`src/rtl/fridge_pkg.sv`:
```
// Shared definitions for the multi-compartment fridge controller: command
// function codes, compressor states and the default capacity step.
package fridge_pkg;

    localparam logic [1:0] FN_SETPT = 2'd0;
    localparam logic [1:0] FN_CAP   = 2'd1;
    localparam logic [1:0] FN_ICE   = 2'd2;
    localparam logic [1:0] FN_RSVD  = 2'd3;

    localparam int CAP_UNIT_DEF = 25;

    typedef enum logic [1:0] {
        OFF_HOLD  = 2'd0,
        OFF_READY = 2'd1,
        ON        = 2'd2
    } comp_state_t;

endpackage

```
`src/rtl/fridge_ctrl_multi_if.sv`:
```
// Command port from the front-panel decoder: one write strobe per command,
// with the illegal-command pulse returned to the decoder.
interface fridge_ctrl_multi_if #(
    parameter int NCOMP = 2,
    parameter int TW    = 5
);
    localparam int SCW = (NCOMP > 1) ? $clog2(NCOMP) : 1;

    logic           wr_en;
    logic [1:0]     sel_func;
    logic [SCW-1:0] sel_comp;
    logic [TW-1:0]  wdata;
    logic           err;

    modport master (output wr_en, sel_func, sel_comp, wdata, input err);
    modport slave  (input wr_en, sel_func, sel_comp, wdata, output err);

endinterface

```
`src/rtl/fridge_thermostat.sv`:
```
// One compartment's hysteresis thermostat; comparisons are widened by a bit
// so setpoint+HYST near full scale never wraps.
module fridge_thermostat #(
    parameter int TW   = 5,
    parameter int HYST = 1
) (
    input  logic          clk,
    input  logic          rst,
    input  logic          pwr,
    input  logic [TW-1:0] meas,
    input  logic [TW-1:0] setpt,
    output logic          cool_req
);

    logic [TW:0] meas_x;
    logic [TW:0] sp_x;
    logic [TW:0] hyst_x;

    assign meas_x = {1'b0, meas};
    assign sp_x   = {1'b0, setpt};
    assign hyst_x = (TW+1)'(HYST);

    always_ff @(posedge clk or posedge rst) begin
        if (rst) begin
            cool_req <= 1'b0;
        end else if (!pwr) begin
            cool_req <= 1'b0;
        end else if (meas_x > sp_x + hyst_x) begin
            cool_req <= 1'b1;
        end else if (meas_x + hyst_x <= sp_x) begin
            cool_req <= 1'b0;
        end
    end

endmodule

```
`src/rtl/fridge_ctrl_multi.sv`:
```
// Clocked multi-compartment fridge controller: command-written setpoint,
// capacity and ice registers, per-compartment thermostats, shared compressor.
module fridge_ctrl_multi
    import fridge_pkg::*;
#(
    parameter int            NCOMP    = 2,
    parameter int            TW       = 5,
    parameter int            CW       = 8,
    parameter int            CAP_UNIT = CAP_UNIT_DEF,
    parameter int            HYST     = 1,
    parameter int            MIN_OFF  = 16,
    parameter logic [TW-1:0] SP_RST   = TW'(4)
) (
    input  logic                  clk,
    input  logic                  rst,
    input  logic                  pwr,
    fridge_ctrl_multi_if.slave    cmd,
    input  logic [NCOMP*TW-1:0]   meas_temp,
    output logic [NCOMP*TW-1:0]   setpt,
    output logic [NCOMP*CW-1:0]   cap,
    output logic [NCOMP-1:0]      cool_req,
    output logic                  comp_on,
    output logic                  ice
);

    localparam int SCW  = (NCOMP > 1) ? $clog2(NCOMP) : 1;
    localparam int CNTW = $clog2(MIN_OFF + 1);

    logic        cmd_ok;
    logic        bad_comp;
    logic        bad_cmd;
    logic        ice_en;
    logic [CW:0] cap_prod;
    logic [CW-1:0] cap_new;

    comp_state_t     state;
    comp_state_t     state_nx;
    logic [CNTW-1:0] off_cnt;
    logic [CNTW-1:0] off_cnt_nx;

    assign cmd_ok = cmd.wr_en & pwr;

    // A compartment index can only be out of range when NCOMP is not a power of two.
    generate
        if ((1 << SCW) == NCOMP) begin : g_comp_full
            assign bad_comp = 1'b0;
        end else begin : g_comp_part
            assign bad_comp = (int'(cmd.sel_comp) >= NCOMP);
        end
    endgenerate

    assign bad_cmd  = (cmd.sel_func == FN_RSVD) | (bad_comp & (cmd.sel_func != FN_ICE));
    assign cap_prod = ((CW+1)'(cmd.wdata[1:0]) + (CW+1)'(1)) * (CW+1)'(CAP_UNIT);
    assign cap_new  = cap_prod[CW] ? {CW{1'b1}} : cap_prod[CW-1:0];

    always_ff @(posedge clk or posedge rst) begin
        if (rst) begin
            setpt   <= {NCOMP{SP_RST}};
            cap     <= {NCOMP{CW'(CAP_UNIT)}};
            ice_en  <= 1'b0;
            cmd.err <= 1'b0;
        end else begin
            cmd.err <= cmd_ok & bad_cmd;
            if (cmd_ok && !bad_cmd) begin
                case (cmd.sel_func)
                    FN_SETPT: setpt[int'(cmd.sel_comp)*TW +: TW] <= cmd.wdata;
                    FN_CAP:   cap[int'(cmd.sel_comp)*CW +: CW]   <= cap_new;
                    FN_ICE:   ice_en                             <= cmd.wdata[0];
                    default:  ;
                endcase
            end
        end
    end

    for (genvar k = 0; k < NCOMP; k++) begin : g_therm
        fridge_thermostat #(
            .TW   (TW),
            .HYST (HYST)
        ) u_therm (
            .clk      (clk),
            .rst      (rst),
            .pwr      (pwr),
            .meas     (meas_temp[k*TW +: TW]),
            .setpt    (setpt[k*TW +: TW]),
            .cool_req (cool_req[k])
        );
    end

    // Power loss re-arms the full off hold, so a restart always waits MIN_OFF.
    always_comb begin
        state_nx   = state;
        off_cnt_nx = off_cnt;
        case (state)
            OFF_HOLD: begin
                if (off_cnt == '0) state_nx = OFF_READY;
                else               off_cnt_nx = off_cnt - CNTW'(1);
            end
            OFF_READY: begin
                if (|cool_req) state_nx = ON;
            end
            ON: begin
                if (!(|cool_req)) begin
                    state_nx   = OFF_HOLD;
                    off_cnt_nx = CNTW'(MIN_OFF);
                end
            end
            default: begin
                state_nx   = OFF_HOLD;
                off_cnt_nx = CNTW'(MIN_OFF);
            end
        endcase
        if (!pwr) begin
            state_nx   = OFF_HOLD;
            off_cnt_nx = CNTW'(MIN_OFF);
        end
    end

    always_ff @(posedge clk or posedge rst) begin
        if (rst) begin
            state   <= OFF_HOLD;
            off_cnt <= CNTW'(MIN_OFF);
            comp_on <= 1'b0;
            ice     <= 1'b0;
        end else begin
            state   <= state_nx;
            off_cnt <= off_cnt_nx;
            comp_on <= (state_nx == ON);
            ice     <= pwr & ice_en & comp_on &
                       (meas_temp[(NCOMP-1)*TW +: TW] <= setpt[(NCOMP-1)*TW +: TW]);
        end
    end

endmodule

```
`src/flat_wrapper.sv`:
```
// flat-port wrapper written by rule: the top's interface ports become plain ports
module fridge_ctrl_multi_flat import fridge_pkg::*;
#(
    parameter int            NCOMP    = 2,
    parameter int            TW       = 5,
    parameter int            CW       = 8,
    parameter int            CAP_UNIT = CAP_UNIT_DEF,
    parameter int            HYST     = 1,
    parameter int            MIN_OFF  = 16,
    parameter logic [TW-1:0] SP_RST   = TW'(4)
)
  (clk, rst, pwr, meas_temp, setpt, cap, cool_req, comp_on, ice, cmd_wr_en, cmd_sel_func, cmd_sel_comp, cmd_wdata, cmd_err);
  fridge_ctrl_multi_if #(.NCOMP(NCOMP), .TW(TW)) cmd_i ();
  input  logic clk;
  input  logic rst;
  input  logic pwr;
  input  logic [NCOMP*TW-1:0] meas_temp;
  output logic [NCOMP*TW-1:0] setpt;
  output logic [NCOMP*CW-1:0] cap;
  output logic [NCOMP-1:0] cool_req;
  output logic comp_on;
  output logic ice;
  input wire logic [$bits(cmd_i.wr_en)-1:0] cmd_wr_en;
  input wire logic [$bits(cmd_i.sel_func)-1:0] cmd_sel_func;
  input wire logic [$bits(cmd_i.sel_comp)-1:0] cmd_sel_comp;
  input wire logic [$bits(cmd_i.wdata)-1:0] cmd_wdata;
  output wire logic [$bits(cmd_i.err)-1:0] cmd_err;
  assign cmd_i.wr_en = cmd_wr_en;
  assign cmd_i.sel_func = cmd_sel_func;
  assign cmd_i.sel_comp = cmd_sel_comp;
  assign cmd_i.wdata = cmd_wdata;
  assign cmd_err = cmd_i.err;
  fridge_ctrl_multi #(.NCOMP(NCOMP), .TW(TW), .CW(CW), .CAP_UNIT(CAP_UNIT), .HYST(HYST), .MIN_OFF(MIN_OFF), .SP_RST(SP_RST)) u_core (.clk(clk), .rst(rst), .pwr(pwr), .cmd(cmd_i), .meas_temp(meas_temp), .setpt(setpt), .cap(cap), .cool_req(cool_req), .comp_on(comp_on), .ice(ice));
endmodule
```
`config.mk`:
```
export PLATFORM = ihp-sg13g2
export DESIGN_NAME = fridge_ctrl_multi_flat
export DESIGN_NICKNAME = d
export VERILOG_FILES = /design/src/rtl/fridge_pkg.sv /design/src/rtl/fridge_ctrl_multi_if.sv /design/src/rtl/fridge_thermostat.sv /design/src/rtl/fridge_ctrl_multi.sv /design/src/flat_wrapper.sv
export SDC_FILE = /design/constraint.sdc
export NUM_CORES = 1
export LEC_CHECK = 0
export ABC_AREA = 1
export BUFFER_PORTS_ARGS = -buffer_cell sg13g2_buf_2
export CAP_MARGIN = 10
export CORE_MARGIN = 25
export CORE_UTILIZATION = 50
export CTS_BUF_LIST = sg13g2_buf_4 sg13g2_buf_8
export CTS_CLUSTER_DIAMETER = 80
export DETAILED_ROUTE_END_ITERATION = 7
export PLACE_DENSITY = 0.81
export SLEW_MARGIN = 20
export SYNTH_ARGS = -nofsm -noshare
export SYNTH_HDL_FRONTEND = slang
export SYNTH_SLANG_ARGS = --single-unit
export TNS_END_PERCENT = 5
```
`constraint.sdc`:
```
create_clock -name clk -period 1.31 [get_ports clk]
set_input_delay 0 -clock clk [delete_from_list [all_inputs] [get_ports clk]]
set_output_delay 0 -clock clk [all_outputs]
set_load 0.1 [all_outputs]
```
# Word-level counts from Yosys, hierarchy flattened
# Index checks and enable logic that the tools add are counted.
# totals
memories,0
latch_bits,0
word_cells,73
output_inout_bits,31
ram_bits,0
input_bits,22
reg_bits,39
mem_bits_ro,0
# classes
n_reduce_logical,10
multipliers,2
n_eq_ne,11
order_cmp,5
mux,18
add_sub_neg,8
div_mod_pow,0
shifts,4
bitwise,5
# op_table
cell,n
32-bit negation with 33-bit output,1
4-bit negation with 33-bit output,1
"5-bit by 33-bit variable shift with 10-bit output, first input constant",1
"8-bit by 33-bit variable shift with 16-bit output, first input constant",1
5-bit by 33-bit variable part select with 10-bit output,1
8-bit by 33-bit variable part select with 16-bit output,1
"5-bit by 1-bit adder with 6-bit output, second input constant",4
16-bit bitwise mux,1
5-bit 2-to-1 mux,3
5-bit case mux with 3 select lines,1
5-bit by 6-bit > comparator with 1-bit output,2
6-bit by 5-bit less-or-equal comparator with 1-bit output,2
10-bit bitwise mux,1
"9-bit by 5-bit multiplier with 9-bit output, second input constant",1
"2-bit == test, second input constant",4
2-bit 2-to-1 mux,4
8-bit 2-to-1 mux,1
1-bit 2-to-1 mux,6
"3-bit by 1-bit inequality test with 1-bit output, second input constant",2
"3-bit inequality test, second input constant",2
2-bit case mux with 3 select lines,1
2-bit AND reduction,3
1-bit bitwise AND,5
5-bit less-or-equal comparator,1
11 further kinds,13

# Depth between registers and ports, before layout
# Gate-level depths: netlist of run 1.
# logic_depth
depth_word,5
ltp_mapped,11
ltp_nobuf,11

# Modules after synthesis
# A second synthesis of run 1 with hierarchy kept.
# unflattened
cells_unflattened,261
hier_area_um2,3543.4
# modules_own_cells
mod,n_inst,cells_each,area_each_um2
fridge_ctrl_multi,1,167,2708.9
fridge_thermostat,2,47,417.3

# Least setup slack after synthesis of run 1
# OpenSTA, ideal clock, no wires.
# synth_path
path_kind,register to register
start,reg u_core.setpt[5]
end,reg u_core.g_therm[1].u_therm.cool_req
setup_ps,121
synth_period_minus_slack_ps,1343
t_arrival_ps,1222
required_time_ps,1189
path_buffers,0
path_slack_ps,-33
path_stages_with_launch,11
cell_sequence,dfrbpq_1 -> nand2_2 -> nor2b_2 -> nand2_2 -> nand2_2 -> nand3_1 -> nor2_2 -> nand3_1 -> nand2_2 -> nand2_2 -> a21oi_2
# synth_via
elab_chain_cells,4
# synth_rtl
element,line,text
start: declaration,fridge_ctrl_multi.sv:19,"output logic [NCOMP*TW-1:0] setpt,"
start signal: assignment,fridge_ctrl_multi.sv:58,setpt <= {NCOMP{SP_RST}};
start signal: indexed assignment,fridge_ctrl_multi.sv:66,FN_SETPT: setpt[int'(cmd.sel_comp)*TW +: TW] <= cmd.wdata;
5-bit by 1-bit adder with 6-bit output,fridge_thermostat.sv:28,end else if (meas_x > sp_x + hyst_x) begin
5-bit by 6-bit > comparator with 1-bit output,fridge_thermostat.sv:28,
1-bit 2-to-1 mux,fridge_thermostat.sv:28,
1-bit 2-to-1 mux,fridge_thermostat.sv:26,end else if (!pwr) begin
end signal: assignment,fridge_thermostat.sv:25,cool_req <= 1'b0;
end signal: assignment,fridge_thermostat.sv:27,cool_req <= 1'b0;
end signal: assignment,fridge_thermostat.sv:29,cool_req <= 1'b1;
end: declaration,fridge_thermostat.sv:12,output logic cool_req
# Several ways; a longest one is shown, not always the timed one.
# A chain may end at the register's enable or synchronous reset.

# Final worst setup path of run 1
# layout_path
start,in pwr
end,reg u_core.cap[2]
# layout_via
elab_chain_cells,3
# layout_rtl
element,line,text
start: declaration,flat_wrapper.sv:16,input logic pwr;
1-bit bitwise AND,fridge_ctrl_multi.sv:41,assign cmd_ok = cmd.wr_en & pwr;
1-bit logical AND,fridge_ctrl_multi.sv:64,if (cmd_ok && !bad_cmd) begin
2-bit AND reduction (no source line),--,
end signal: assignment,fridge_ctrl_multi.sv:59,cap <= {NCOMP{CW'(CAP_UNIT)}};
end signal: indexed assignment,fridge_ctrl_multi.sv:67,FN_CAP: cap[int'(cmd.sel_comp)*CW +: CW] <= cap_new;
end: declaration,fridge_ctrl_multi.sv:20,"output logic [NCOMP*CW-1:0] cap,"
# No other way between the ends.

==> flow_summary.rst, run 1 <==
.. list-table::
   :header-rows: 1

   * - Metric
     - Value
   * - Setup Slack @ Placement
     - 0.2499 ns
   * - Stage delay of the slowest cell on the critical path
     - 0.35 ns
   * - Global-route wire length before repair
     - approximately 11000 um
   * - Crit path time final
     - ~1.1 ns
   * - Endpoints failing setup
     - 0
   * - Setup TNS
     - 0 ns
   * - Run status
     - completed
   * - Width of the die
     - between 100 and 150 um
   * - Critical Path Slowest Stage Cell
     - sg13g2_dlygate4sd3_1
   * - Power density of the placed cells
     - approximately 890 mW/mm^2
   * - Count of antenna-violating nets left after detailed routing
     - 0
   * - Synthesis-to-finish area growth
     - 24.07%
   * - Synth area leaders
     - sg13g2_dfrbpq_1 51%, sg13g2_nand2_1 9.5%, sg13g2_o21ai_1 8.6%
   * - Data arrival time of the critical path
     - ~1.2 ns
   * - Combined area of the multi-input logic cells
     - about 0.0013 sq mm
   * - Fraction of power spent switching nets
     - roughly 36%
   * - Sequential cell area
     - 0.001669 sq mm
   * - Total length of routed wires
     - ~6700 um
   * - Number of clock sinks
     - 34
   * - Endpoint type of the worst setup path
     - flop
   * - Clk Latency, worst-skew pair
     - between 0.2 and 0.25 ns
   * - Setup repair after global routing missed its margin
     - false
   * - Most common library cells after synthesis
     - 43 x sg13g2_nand2_1, 34 x sg13g2_dfrbpq_1, 34 x sg13g2_inv_1, 31 x sg13g2_o21ai_1, 13 x sg13g2_nor2_1
   * - Boundary pin count
     - 53
   * - Antenna violations before repair
     - 0
   * - Initial DRC count
     - 123
   * - Cells after Synth
     - between 200 and 250
   * - DP HPWL
     - 5416 um
   * - Lkg Pwr
     - 166.8 nW
   * - Detailed-route DRC error count
     - 0
   * - Power, Total
     - 3.603 mW
   * - Fraction of layout instances using a drive strength above 1
     - a little over a quarter
   * - Fraction of power consumed by sequential logic
     - 50.6%
   * - Initial standard-cell utilization of the core
     - roughly 51%
   * - GR Util All Layers
     - under 10%
   * - Post-route worst hold slack
     - about 0.0079 ns
   * - Largest net degree at the start of global routing
     - 9
   * - Metal3 wirelength from detailed routing
     - about 2600 um
   * - Vias after detailed routing
     - between 1.5k and 2k
   * - Max cap viols
     - 0
   * - Fraction of post-synthesis cell area in the top cell type by area
     - 50.92%
   * - Metal4 wirelength from detailed routing
     - 138 um
   * - Clk_skew
     - slightly below 0.006 ns
   * - Number of register bits inferred by synthesis
     - 34
   * - F_max
     - roughly 930 MHz
   * - Mean area per synthesized cell
     - roughly 15 sq um
   * - WS Path Type
     - in -> reg
   * - Post-CTS setup-driven buffer insertion count
     - 0
   * - Drt via density
     - between 5 and 6
   * - H-tree levels
     - 3
   * - Number of CTS-inserted buffers
     - 9
   * - Class of the worst hold path
     - in -> reg
   * - Max Slew Vio Count
     - 0
   * - Period utilisation layout
     - about 80%
   * - Hold Fails Final Rpt
     - 0
   * - Number of unique standard cell types used by synthesis
     - 26
   * - CTS clk-pin slew, worst paths
     - roughly 0.040 ns
   * - Largest vdd supply drop
     - a little over 7000 uV
   * - Top delay family on crit path
     - buffers and inverters
   * - Startpoint types
     - primary input
   * - Slew at the pin closest to its max-slew limit
     - roughly 0.23 ns
   * - Top-count cell post-synth
     - sg13g2_nand2_1
   * - Critical path buffers and inverters
     - 4
   * - Share of power burned in combinational logic
     - between 30% and 40%
   * - Cell breakdown of the critical path
     - dlygate4sd3_1, buf_2, inv_2, nor4_2, nand2_1, inv_2, nand2_1, o21ai_1
   * - Cell-internal power
     - between 2 and 2.5 mW
   * - Congestion Overflow GR
     - 0
   * - Final Net Count
     - around 320
   * - Average routed wire per standard cell
     - ~22 um
   * - Core area
     - 0.006363 sq mm
   * - Metal2 wire length
     - roughly 4000 um
   * - Worst Path Max Fanout
     - 6
   * - Cell type with the largest total area after synthesis
     - sg13g2_dfrbpq_1
   * - Finished Core Util
     - a little under two thirds
   * - Row count
     - 21
   * - Number of detailed-route iterations in the first pass
     - 4
   * - Number of filler instances in the final layout
     - approximately 330
   * - Clock network power share
     - 14.9%
   * - Via count of the first global-routing pass
     - between 1.5k and 2k
   * - Netlist area before placement
     - between 0.003 and 0.004 sq mm
   * - Count of inserted antenna diode cells
     - 0
   * - Weighted congestion at the end of routability-driven global placement
     - between 0.4 and 0.5
   * - Root Buffer Master
     - sg13g2_buf_4
   * - Number of tap instances
     - 0
   * - Most used DFF post-synth
     - sg13g2_dfrbpq_1
   * - Max-fanout violation count
     - 0
   * - PortBufs
     - 50
   * - CTS tree
     - built
   * - Required time at the worst-slack endpoint
     - roughly 1.4 ns
   * - Max_slew headroom
     - between 90% and 100%
   * - Die Area
     - roughly 0.017 sq mm
   * - Smallest setup slack after layout
     - ~0.24 ns
   * - Fraction of the yosys area taken by sequential cells
     - around 50%
   * - Synthesis warning total
     - 1
   * - Switching component of the power
     - around 1.3 mW
   * - Die Span Y
     - approximately 130 um
   * - Longest Clk Path Bufs
     - 2
==> per-layer routing <==
| layer | track usage [%] | part of all wire (%) |
|---|---|---|
| Metal2 | 15.33 | 59 |
| Metal3 | 7.955 | 39 |
| Metal4 | 0 | 2.1 |
| Metal5 | 0 | 0 |
==> cell families after synthesis <==
| group | Yosys count | share of synthesized area, % |
|---|---|---|
| flip-flops | 34 | 50.92 |
| AO/OA/AOI/OAI | 46 | 13.42 |
| AND/OR/NAND/NOR | 93 | 24.35 |
| other | 1 | 0.2219 |
| XOR/XNOR | 6 | 2.662 |
| buffers and inverters | 45 | 8.431 |
==> layout by cell type, fill, tap and decap left out, types with 2 or more instances in the layout <==
cell,synthesis,final
sg13g2_buf_2,0,50
sg13g2_nand2_1,43,43
sg13g2_inv_1,34,41
sg13g2_dfrbpq_1,34,32
sg13g2_o21ai_1,31,31
sg13g2_nor2_1,13,13
sg13g2_nand3_1,9,9
sg13g2_buf_4,0,9
sg13g2_dlygate4sd3_1,0,9
sg13g2_nand2_2,7,7
sg13g2_nand2b_1,7,7
sg13g2_a21oi_1,7,7
sg13g2_buf_1,6,7
sg13g2_a22oi_1,6,6
sg13g2_inv_2,4,4
sg13g2_xnor2_1,4,4
sg13g2_nor2_2,3,3
sg13g2_and2_1,2,2
sg13g2_nor4_1,2,2
sg13g2_a21oi_2,2,2
sg13g2_nor2b_2,2,2
sg13g2_xor2_1,2,2
sg13g2_tielo,1,2
sg13g2_dfrbpq_2,0,2
==> final cells by class <==
cell class | instances | share of cell area [%]
Sequential cell | 34 | 41.13
Multi-Input combinational cell | 145 | 32.59
Timing Repair Buffer | 66 | 16.05
Inverter | 39 | 5.722
Clock buffer | 9 | 3.219
Clock inverter | 7 | 0.9388
Tie cell | 2 | 0.3576
==> registers in the layout, indices dropped and copies added, names as in the netlist <==
signal                           count
u_core.cap                          12
u_core.cmd.err                       1
u_core.comp_on                       1
u_core.g_therm.u_therm.cool_req      2
u_core.ice                           1
u_core.ice_en                        1
u_core.off_cnt                       5
u_core.setpt                        10
u_core.state                         1
==> what timing repair did <==
item,in CTS,in global routing
hold buffers,9,0
endpoints found under the hold margin,14,0
gates resized for setup,0,0
==> final timing paths <==
| check | start | end | slack, ns | depth (start not counted) |
|---|---|---|---|---|
| setup reg to reg | u_core.setpt[5]$_DFFE_PP0P_ | u_core.g_therm[1].u_therm.cool_req$_DFFE_PP0P_ | 0.24 | 10 |
| hold reg to reg | u_core.ice_en$_DFFE_PP0P_ | u_core.ice$_DFF_PP0_ | 0.29 | 2 |
| setup / recovery | pwr | u_core.cap[2]$_DFFE_PP0P_ | 0.24 | 8 |
| max in group asynchronous | rst | u_core.g_therm[0].u_therm.cool_req$_DFFE_PP0P_ | 0.89 | 3 |
| hold / removal | cmd_sel_comp | u_core.setpt[5]$_DFFE_PP0P_ | 0.008 | 3 |
| min in group asynchronous | rst | u_core.cap[10]$_DFFE_PP0P_ | 0.12 | 2 |
==> worst reg2reg max path, delay by kind of cell, from the launching register on <==
family             cells  stage delay [ns]
AOI/OAI and AO/OA      1             0.06
DFF                    1             0.24
and+or+nand+nor        9             0.64
==> power groups by stage <==
stage	Combinational [mW]	Clock [mW]	Sequential, mW
after detailed placement	1.23	0	1.84
final	1.24	0.537	1.82
after floorplan	0.640	0	2.17
after global placement	1.20	0	1.83
after CTS	1.25	0.546	1.82
after global routing	1.33	0.594	1.85
==> per-stage QoR <==
step | instance area, sq um | cells
2_1_floorplan | 3282 | 226
3_3_place_gp | 3743 | 277
3_5_place_dp | 3743 | 277
4_1_cts | 4059 | 302
5_1_grt | 4059 | 302
6_report | 4059 | 302
Note: power is estimated with default switching activity, not from simulation.
==> run 2: changes to the inputs <==
- clock period: 1.31 -> 1.05 ns (I/O delays scaled with it)
==> run 2 against run 1 <==
Setup slack got worse by 0.22 ns. Hold slack improved by 0.013 ns. Via count increased by 0.37%. Non-clock buffer count increased by 10. Largest cell class unchanged.
==> flow_summary.rst, run 2 (synthesis results as in run 1) <==
.. list-table::
   :header-rows: 1

   * - Metric
     - Value
   * - Run status
     - completed
   * - Core area
     - 0.006363 sq mm
   * - Number of clock sinks
     - 34
   * - Post-route worst hold slack
     - around 0.021 ns
   * - Die Span Y
     - roughly 130 um
   * - F_max
     - about 970 MHz
   * - Final Net Count
     - 329
   * - Detailed-route DRC error count
     - 0
   * - Synthesis-to-finish area growth
     - 27.57%
   * - R2r startpoint
     - u_core.setpt[7]$_DFFE_PP1P_
   * - Largest Register
     - u_core.cap
   * - Worst Reg-to-Reg Cells
     - 10
   * - Die Area
     - ~0.017 sq mm
   * - Critical path endpoint
     - u_core.g_therm[1].u_therm.cool_req$_DFFE_PP0P_
   * - Fraction of layout instances using a drive strength above 1
     - approximately 31%
   * - CTS tree
     - built
   * - Largest vdd supply drop
     - 11100 uV
   * - Max FFs per register
     - 12
   * - Max Slew Vio Count
     - 0
   * - Congestion Overflow GR
     - 0
   * - Startpoint types
     - flop
   * - Initial DRC count
     - 67
   * - Row count
     - 21
   * - Crit path time final
     - slightly above 1 ns
   * - Lkg Pwr
     - about 160 nW
   * - Endpoint type of the worst setup path
     - flop
   * - Total length of routed wires
     - 6539 um
   * - Number of tap instances
     - 0
   * - Setup Slack @ Placement
     - -0.002619 ns
   * - Max-fanout violation count
     - 0
   * - H-tree levels
     - 3
   * - Via count of the first global-routing pass
     - about 1.6k
   * - Weighted congestion at the end of routability-driven global placement
     - about 0.50
   * - Cell breakdown of the critical path
     - inv_8, nor2b_2, nand2_2, nand2_2, nand3_1, nor2_2, nand3_1, nand2_2, nand2_2, a21oi_2
   * - Critical Path Slowest Stage Cell
     - sg13g2_dfrbpq_2
   * - GR Util All Layers
     - roughly 5.4%
   * - Most common library cell in the layout ignoring fill and taps
     - sg13g2_buf_2
   * - Setup repair after global routing missed its margin
     - true
   * - Max cap viols
     - 0
   * - Smallest setup slack after layout
     - a little over 0.02 ns
   * - Count of antenna-violating nets left after detailed routing
     - 0
   * - Worst R2R End
     - u_core.g_therm[1].u_therm.cool_req$_DFFE_PP0P_
   * - WS Path Type
     - reg -> reg
   * - Root Buffer Master
     - sg13g2_buf_4
   * - Data arrival time of the critical path
     - approximately 1.1 ns
   * - Count of inserted antenna diode cells
     - 0
   * - Flop2flop setup slack
     - slightly above 0.02 ns
   * - Biggest regs
     - u_core.cap (12), u_core.setpt (10), u_core.off_cnt (5)
   * - Largest net degree at the start of global routing
     - 9
   * - Most used cells in the layout excluding fill and tap cells
     - 52 x sg13g2_buf_2, 41 x sg13g2_inv_1, 39 x sg13g2_nand2_1
   * - Period utilisation layout
     - 98.07%
   * - Average routed wire per standard cell
     - between 20 and 25 um
   * - CTS clk-pin slew, worst paths
     - 0.04 ns
   * - Drt via density
     - roughly 5.2
   * - Clk Latency, worst-skew pair
     - between 0.2 and 0.25 ns
   * - Antenna violations before repair
     - 0
   * - Width of the die
     - roughly 130 um
   * - Class of the worst hold path
     - in -> reg
   * - Worst Path Max Fanout
     - 5
   * - Cell with the most instances on the worst path
     - sg13g2_nand2_2
   * - Initial standard-cell utilization of the core
     - 51.41%
   * - Global-route wire length before repair
     - 10310 um
   * - Number of detailed-route iterations in the first pass
     - 4
   * - Final instance area
     - 0.004173 sq mm
   * - Number of CTS-inserted buffers
     - 9
   * - Boundary pin count
     - 53
   * - Stage delay of the slowest cell on the critical path
     - 0.22 ns
   * - Hold Fails Final Rpt
     - 0
   * - Endpoints failing setup
     - 0
   * - DP HPWL
     - ~5200 um
   * - PortBufs
     - 50
   * - Longest Clk Path Bufs
     - 2
   * - Power density of the placed cells
     - ~1100 mW/mm^2
   * - Clk_skew
     - around 0.0058 ns
   * - Cell Area, Placed
     - between 0.003 and 0.004 sq mm
   * - Slew at the pin closest to its max-slew limit
     - 0.2241 ns
   * - Vias after detailed routing
     - around 1.6k
   * - Required time at the worst-slack endpoint
     - ~1.2 ns
   * - Critical Path Source
     - u_core.setpt[7]$_DFFE_PP1P_
   * - Max_slew headroom
     - roughly nine tenths
-- run 2: changes by cell type in the layout (fill, tap and decap cells not counted) --
cell | previous run | this run
sg13g2_dlygate4sd3_1 | 9 | 10
sg13g2_nor2_2 | 3 | 4
sg13g2_dfrbpq_2 | 2 | 8
sg13g2_buf_1 | 7 | 14
sg13g2_dfrbpq_1 | 32 | 26
sg13g2_nand2_1 | 43 | 39
sg13g2_buf_2 | 50 | 52
sg13g2_nor2_1 | 13 | 12
sg13g2_nand2_2 | 7 | 11
-- run 2: where the power goes --
part | internal (mW) | switching, mW
clock | 0.333 | 0.314
combinational | 0.429 | 1.16
sequential | 2.14 | 0.141
total | 2.90 | 1.61
-- run 2: metrics by stage --
stage	total power [mW]	setup TNS, ns	utilization (%)	instances
2_1_floorplan	3.511	-0.1269	-	226
3_3_place_gp	3.792	0	59.11	278
3_5_place_dp	3.825	-0.002619	59.11	278
4_1_cts	4.502	0	64.36	304
5_1_grt	4.729	-0.2767	65.58	312
6_report	4.510	0	65.58	312
-- run 2: area by class of cell --
class                   instances  area, sq um
clock inverters                 7        38.10
tie cells                       2        14.52
repair buffers                 76        736.6
fillers                       335         2190
clock buffers                   9        130.6
multi-input cells             145         1341
flip-flops and latches         34         1680
inverters                      39        232.2
-- run 2: critical path: cells and delay by family, from the launching register on --
kind / cells / cell delay, ns
buf+inv: 1 / 0.03
flops: 1 / 0.22
compound gates: 1 / 0.05
simple gates: 8 / 0.61
-- run 2: what timing repair did --
action,4_1_cts,5_1_grt
cloned,0,0
pin swaps,0,3
endpoints found under the hold margin,17,0
hold buffers,10,0
setup buffers,0,8
endpoints found under the setup margin,1,22
gates resized for setup,1,6
-- run 2: routing by layer --
| metal | track usage, % | vias up | wire length, um |
|---|---|---|---|
| Metal5 | 0 | - | 0 |
| Metal4 | 0 | 0 | 79 |
| Metal3 | 8.138 | 21 | 2796 |
| Metal2 | 14.12 | 698 | 3663 |
| Metal1 | - | 908 | - |
-- run 2: worst min-delay path by stage --
stage,start,endpoint,slack [ns],cells past startpoint
2_1_floorplan,cmd_wdata[2],u_core.setpt[2]$_DFFE_PP1P_,0.08,1
3_3_place_gp,cmd_wdata[2],u_core.setpt[7]$_DFFE_PP1P_,0.16,2
3_5_place_dp,cmd_wdata[2],u_core.setpt[7]$_DFFE_PP1P_,0.16,2
4_1_cts,cmd_sel_func[0],u_core.ice_en$_DFFE_PP0P_,0.009,4
5_1_grt,cmd_sel_func[0],u_core.ice_en$_DFFE_PP0P_,0.02,4
6_report,cmd_sel_func[0],u_core.ice_en$_DFFE_PP0P_,0.02,4
==> run 3: changes to the inputs <==
- CORE_UTILIZATION: 50 -> 49
- PLACE_DENSITY: 0.81 -> 0.83
- clock period: 1.05 -> 0.8 ns (I/O delays scaled with it)
==> run 3 against run 2 <==
The flow now finishes with violations (negative setup slack). Critical path depth decreased by 1. Cell area rose by 9.1%. Register-to-register slack got worse by 0.29 ns. Die area up 1.3%. Clock-buffer cell count is the same. Critical endpoint unchanged. Non-clock buffer count is 36 higher. Total power increased by 37%. Via count increased by 8.1%. Sequential power is 29% higher.
==> flow_summary.rst, run 3 (synthesis results as in run 1) <==
.. list-table::
   :header-rows: 1

   * - Metric
     - Value
   * - Count of antenna-violating nets left after detailed routing
     - 0
   * - Count of inserted antenna diode cells
     - 0
   * - Die Span Y
     - 131.7 um
   * - Largest Register
     - u_core.cap
   * - H-tree levels
     - 3
   * - Vias after detailed routing
     - approximately 1.8k
   * - Setup TNS
     - -0.9065 ns
   * - Class of the worst hold path
     - in -> reg
   * - WS Path Type
     - reg -> reg
   * - Antenna violations before repair
     - 0
   * - Initial standard-cell utilization of the core
     - between 50% and 60%
   * - Largest net degree at the start of global routing
     - 9
   * - CTS clk-pin slew, worst paths
     - ~0.040 ns
   * - Number of filler instances in the final layout
     - about 300
   * - Global-route wire length before repair
     - between 10000 and 15000 um
   * - Longest Clk Path Bufs
     - 2
   * - Data arrival time of the critical path
     - between 1 and 1.5 ns
   * - Fraction of layout instances using a drive strength above 1
     - 31.99%
   * - Root Buffer Master
     - sg13g2_buf_4
   * - Width of the die
     - roughly 130 um
   * - Number of detailed-route iterations in the first pass
     - 4
   * - Clk Latency, worst-skew pair
     - ~0.22 ns
   * - Core area
     - between 0.006 and 0.007 sq mm
   * - Detailed-route DRC error count
     - 0
   * - Congestion Overflow GR
     - 0
   * - Die Area
     - approximately 0.017 sq mm
   * - Power density of the placed cells
     - around 1400 mW/mm^2
   * - Max cap viols
     - 0
   * - F_max
     - around 930 MHz
   * - Number of tap instances
     - 0
   * - Smallest setup slack after layout
     - -0.2743 ns
   * - Average routed wire per standard cell
     - between 20 and 25 um
   * - Required time at the worst-slack endpoint
     - approximately 0.9 ns
   * - Total length of routed wires
     - roughly 7300 um
   * - Slew at the pin closest to its max-slew limit
     - around 0.22 ns
   * - Biggest regs
     - u_core.cap (12), u_core.setpt (10), u_core.off_cnt (5)
   * - Worst Path Max Fanout
     - 4
   * - Max Slew Vio Count
     - 0
   * - Final Net Count
     - between 300 and 400
   * - Most used cells in the layout excluding fill and tap cells
     - 51 x sg13g2_buf_2, 43 x sg13g2_buf_1, 39 x sg13g2_inv_1, 39 x sg13g2_nand2_1, 31 x sg13g2_o21ai_1
   * - Period utilisation layout
     - 134.3%
   * - Weighted congestion at the end of routability-driven global placement
     - around 0.51
   * - Row count
     - 21
   * - Drt via density
     - just over 5
   * - Synthesis-to-finish area growth
     - 39.21%
   * - GR Util All Layers
     - ~5.7%
   * - Lkg Pwr
     - roughly 150 nW
   * - Violations in the final reports
     - negative setup slack
   * - Run status
     - finished with violations
   * - Number of CTS-inserted buffers
     - 9
   * - Max FFs per register
     - 12
   * - Setup Slack @ Placement
     - -0.2217 ns
   * - CTS tree
     - built
   * - DP HPWL
     - ~5600 um
   * - Max_slew headroom
     - between 90 and 100%
   * - Initial DRC count
     - 116
   * - Endpoints failing setup
     - 8
   * - Most common library cell in the layout ignoring fill and taps
     - sg13g2_buf_2
   * - Boundary pin count
     - 53
   * - PortBufs
     - 50
   * - Via count of the first global-routing pass
     - 1781
   * - Setup repair after global routing missed its margin
     - true
   * - Crit path time final
     - ~1.1 ns
   * - Startpoint types
     - flop
   * - Number of clock sinks
     - 34
   * - Clk_skew
     - a little over 0.005 ns
   * - Endpoint type of the worst setup path
     - flop
   * - Largest vdd supply drop
     - about 17000 uV
   * - Hold Fails Final Rpt
     - 0
   * - Max-fanout violation count
     - 0
-- run 3: layer usage --
layer   wire, um  global-route usage (%)  up-vias
Metal1         -                       -      981
Metal2      4247                   15.57      737
Metal3      2748                   8.110       40
Metal4       264                       0        0
Metal5         0                       0        -
-- run 3: metrics by stage --
| stage | std cells | hold WS [ns] | total power [mW] | util [%] | cell area, sq um |
|---|---|---|---|---|---|
| 2_1_floorplan | 226 | 0.08166 | 4.608 | - | 3291 |
| 3_3_place_gp | 319 | 0.1582 | 5.151 | 63.85 | 4111 |
| 3_5_place_dp | 319 | 0.1596 | 5.205 | 63.85 | 4111 |
| 4_1_cts | 344 | 0.003574 | 6.125 | 69.23 | 4458 |
| 5_1_grt | 347 | 0.02835 | 6.469 | 70.72 | 4554 |
| 6_report | 347 | 0.01489 | 6.166 | 70.72 | 4554 |
-- run 3: critical path, stage by stage (launching register included) --
cell and delay (ns):
sg13g2_dfrbpq_2 0.21, sg13g2_buf_2 0.09, sg13g2_xnor2_1 0.11, sg13g2_nor2_1 0.09
sg13g2_a21oi_2 0.08, sg13g2_nor2b_2 0.12, sg13g2_nand3_1 0.10, sg13g2_nand2_2 0.06
sg13g2_nand2_2 0.05, sg13g2_a21oi_2 0.05
-- run 3: final timing paths --
path	startpoint	end	slack, ns	cells past startpoint
setup / recovery	u_core.setpt[5]$_DFFE_PP0P_	u_core.g_therm[1].u_therm.cool_req$_DFFE_PP0P_	-0.27	9
hold / removal	cmd_sel_func[0]	u_core.ice_en$_DFFE_PP0P_	0.01	4
setup reg to reg	u_core.setpt[5]$_DFFE_PP0P_	u_core.g_therm[1].u_therm.cool_req$_DFFE_PP0P_	-0.27	9
hold reg to reg	u_core.cap[10]$_DFFE_PP0P_	u_core.cap[10]$_DFFE_PP0P_	0.29	2
max in group asynchronous	rst	u_core.cap[12]$_DFFE_PP1P_	0.45	4
min in group asynchronous	rst	u_core.setpt[2]$_DFFE_PP1P_	0.05	2
-- run 3: area by class of cell --
| class | count | area (sq um) | share of cell area (%) |
|---|---|---|---|
| multi-input combinational | 145 | 1372 | 30.12 |
| clock buffer | 9 | 130.6 | 2.869 |
| sequential | 34 | 1682 | 36.93 |
| inverter | 39 | 234.1 | 5.139 |
| timing repair buffer | 112 | 1089 | 23.90 |
| tie | 2 | 14.52 | 0.3187 |
| clock inverter | 6 | 32.66 | 0.7171 |
-- run 3: timing repair --
| action | CTS | global route |
|---|---|---|
| resized for setup | 6 | 15 |
| pin swaps | 1 | 4 |
| setup buffers | 0 | 3 |
| hold buffers | 10 | 0 |
| endpoints found under the hold margin | 15 | 0 |
| endpoints found under the setup margin | 7 | 23 |
-- run 3: power by group --
group / switching (mW) / total [mW] / internal [mW]
clock: 0.423 / 0.857 / 0.434
combinational: 1.64 / 2.36 / 0.717
sequential: 0.142 / 2.95 / 2.81
total: 2.21 / 6.17 / 3.96
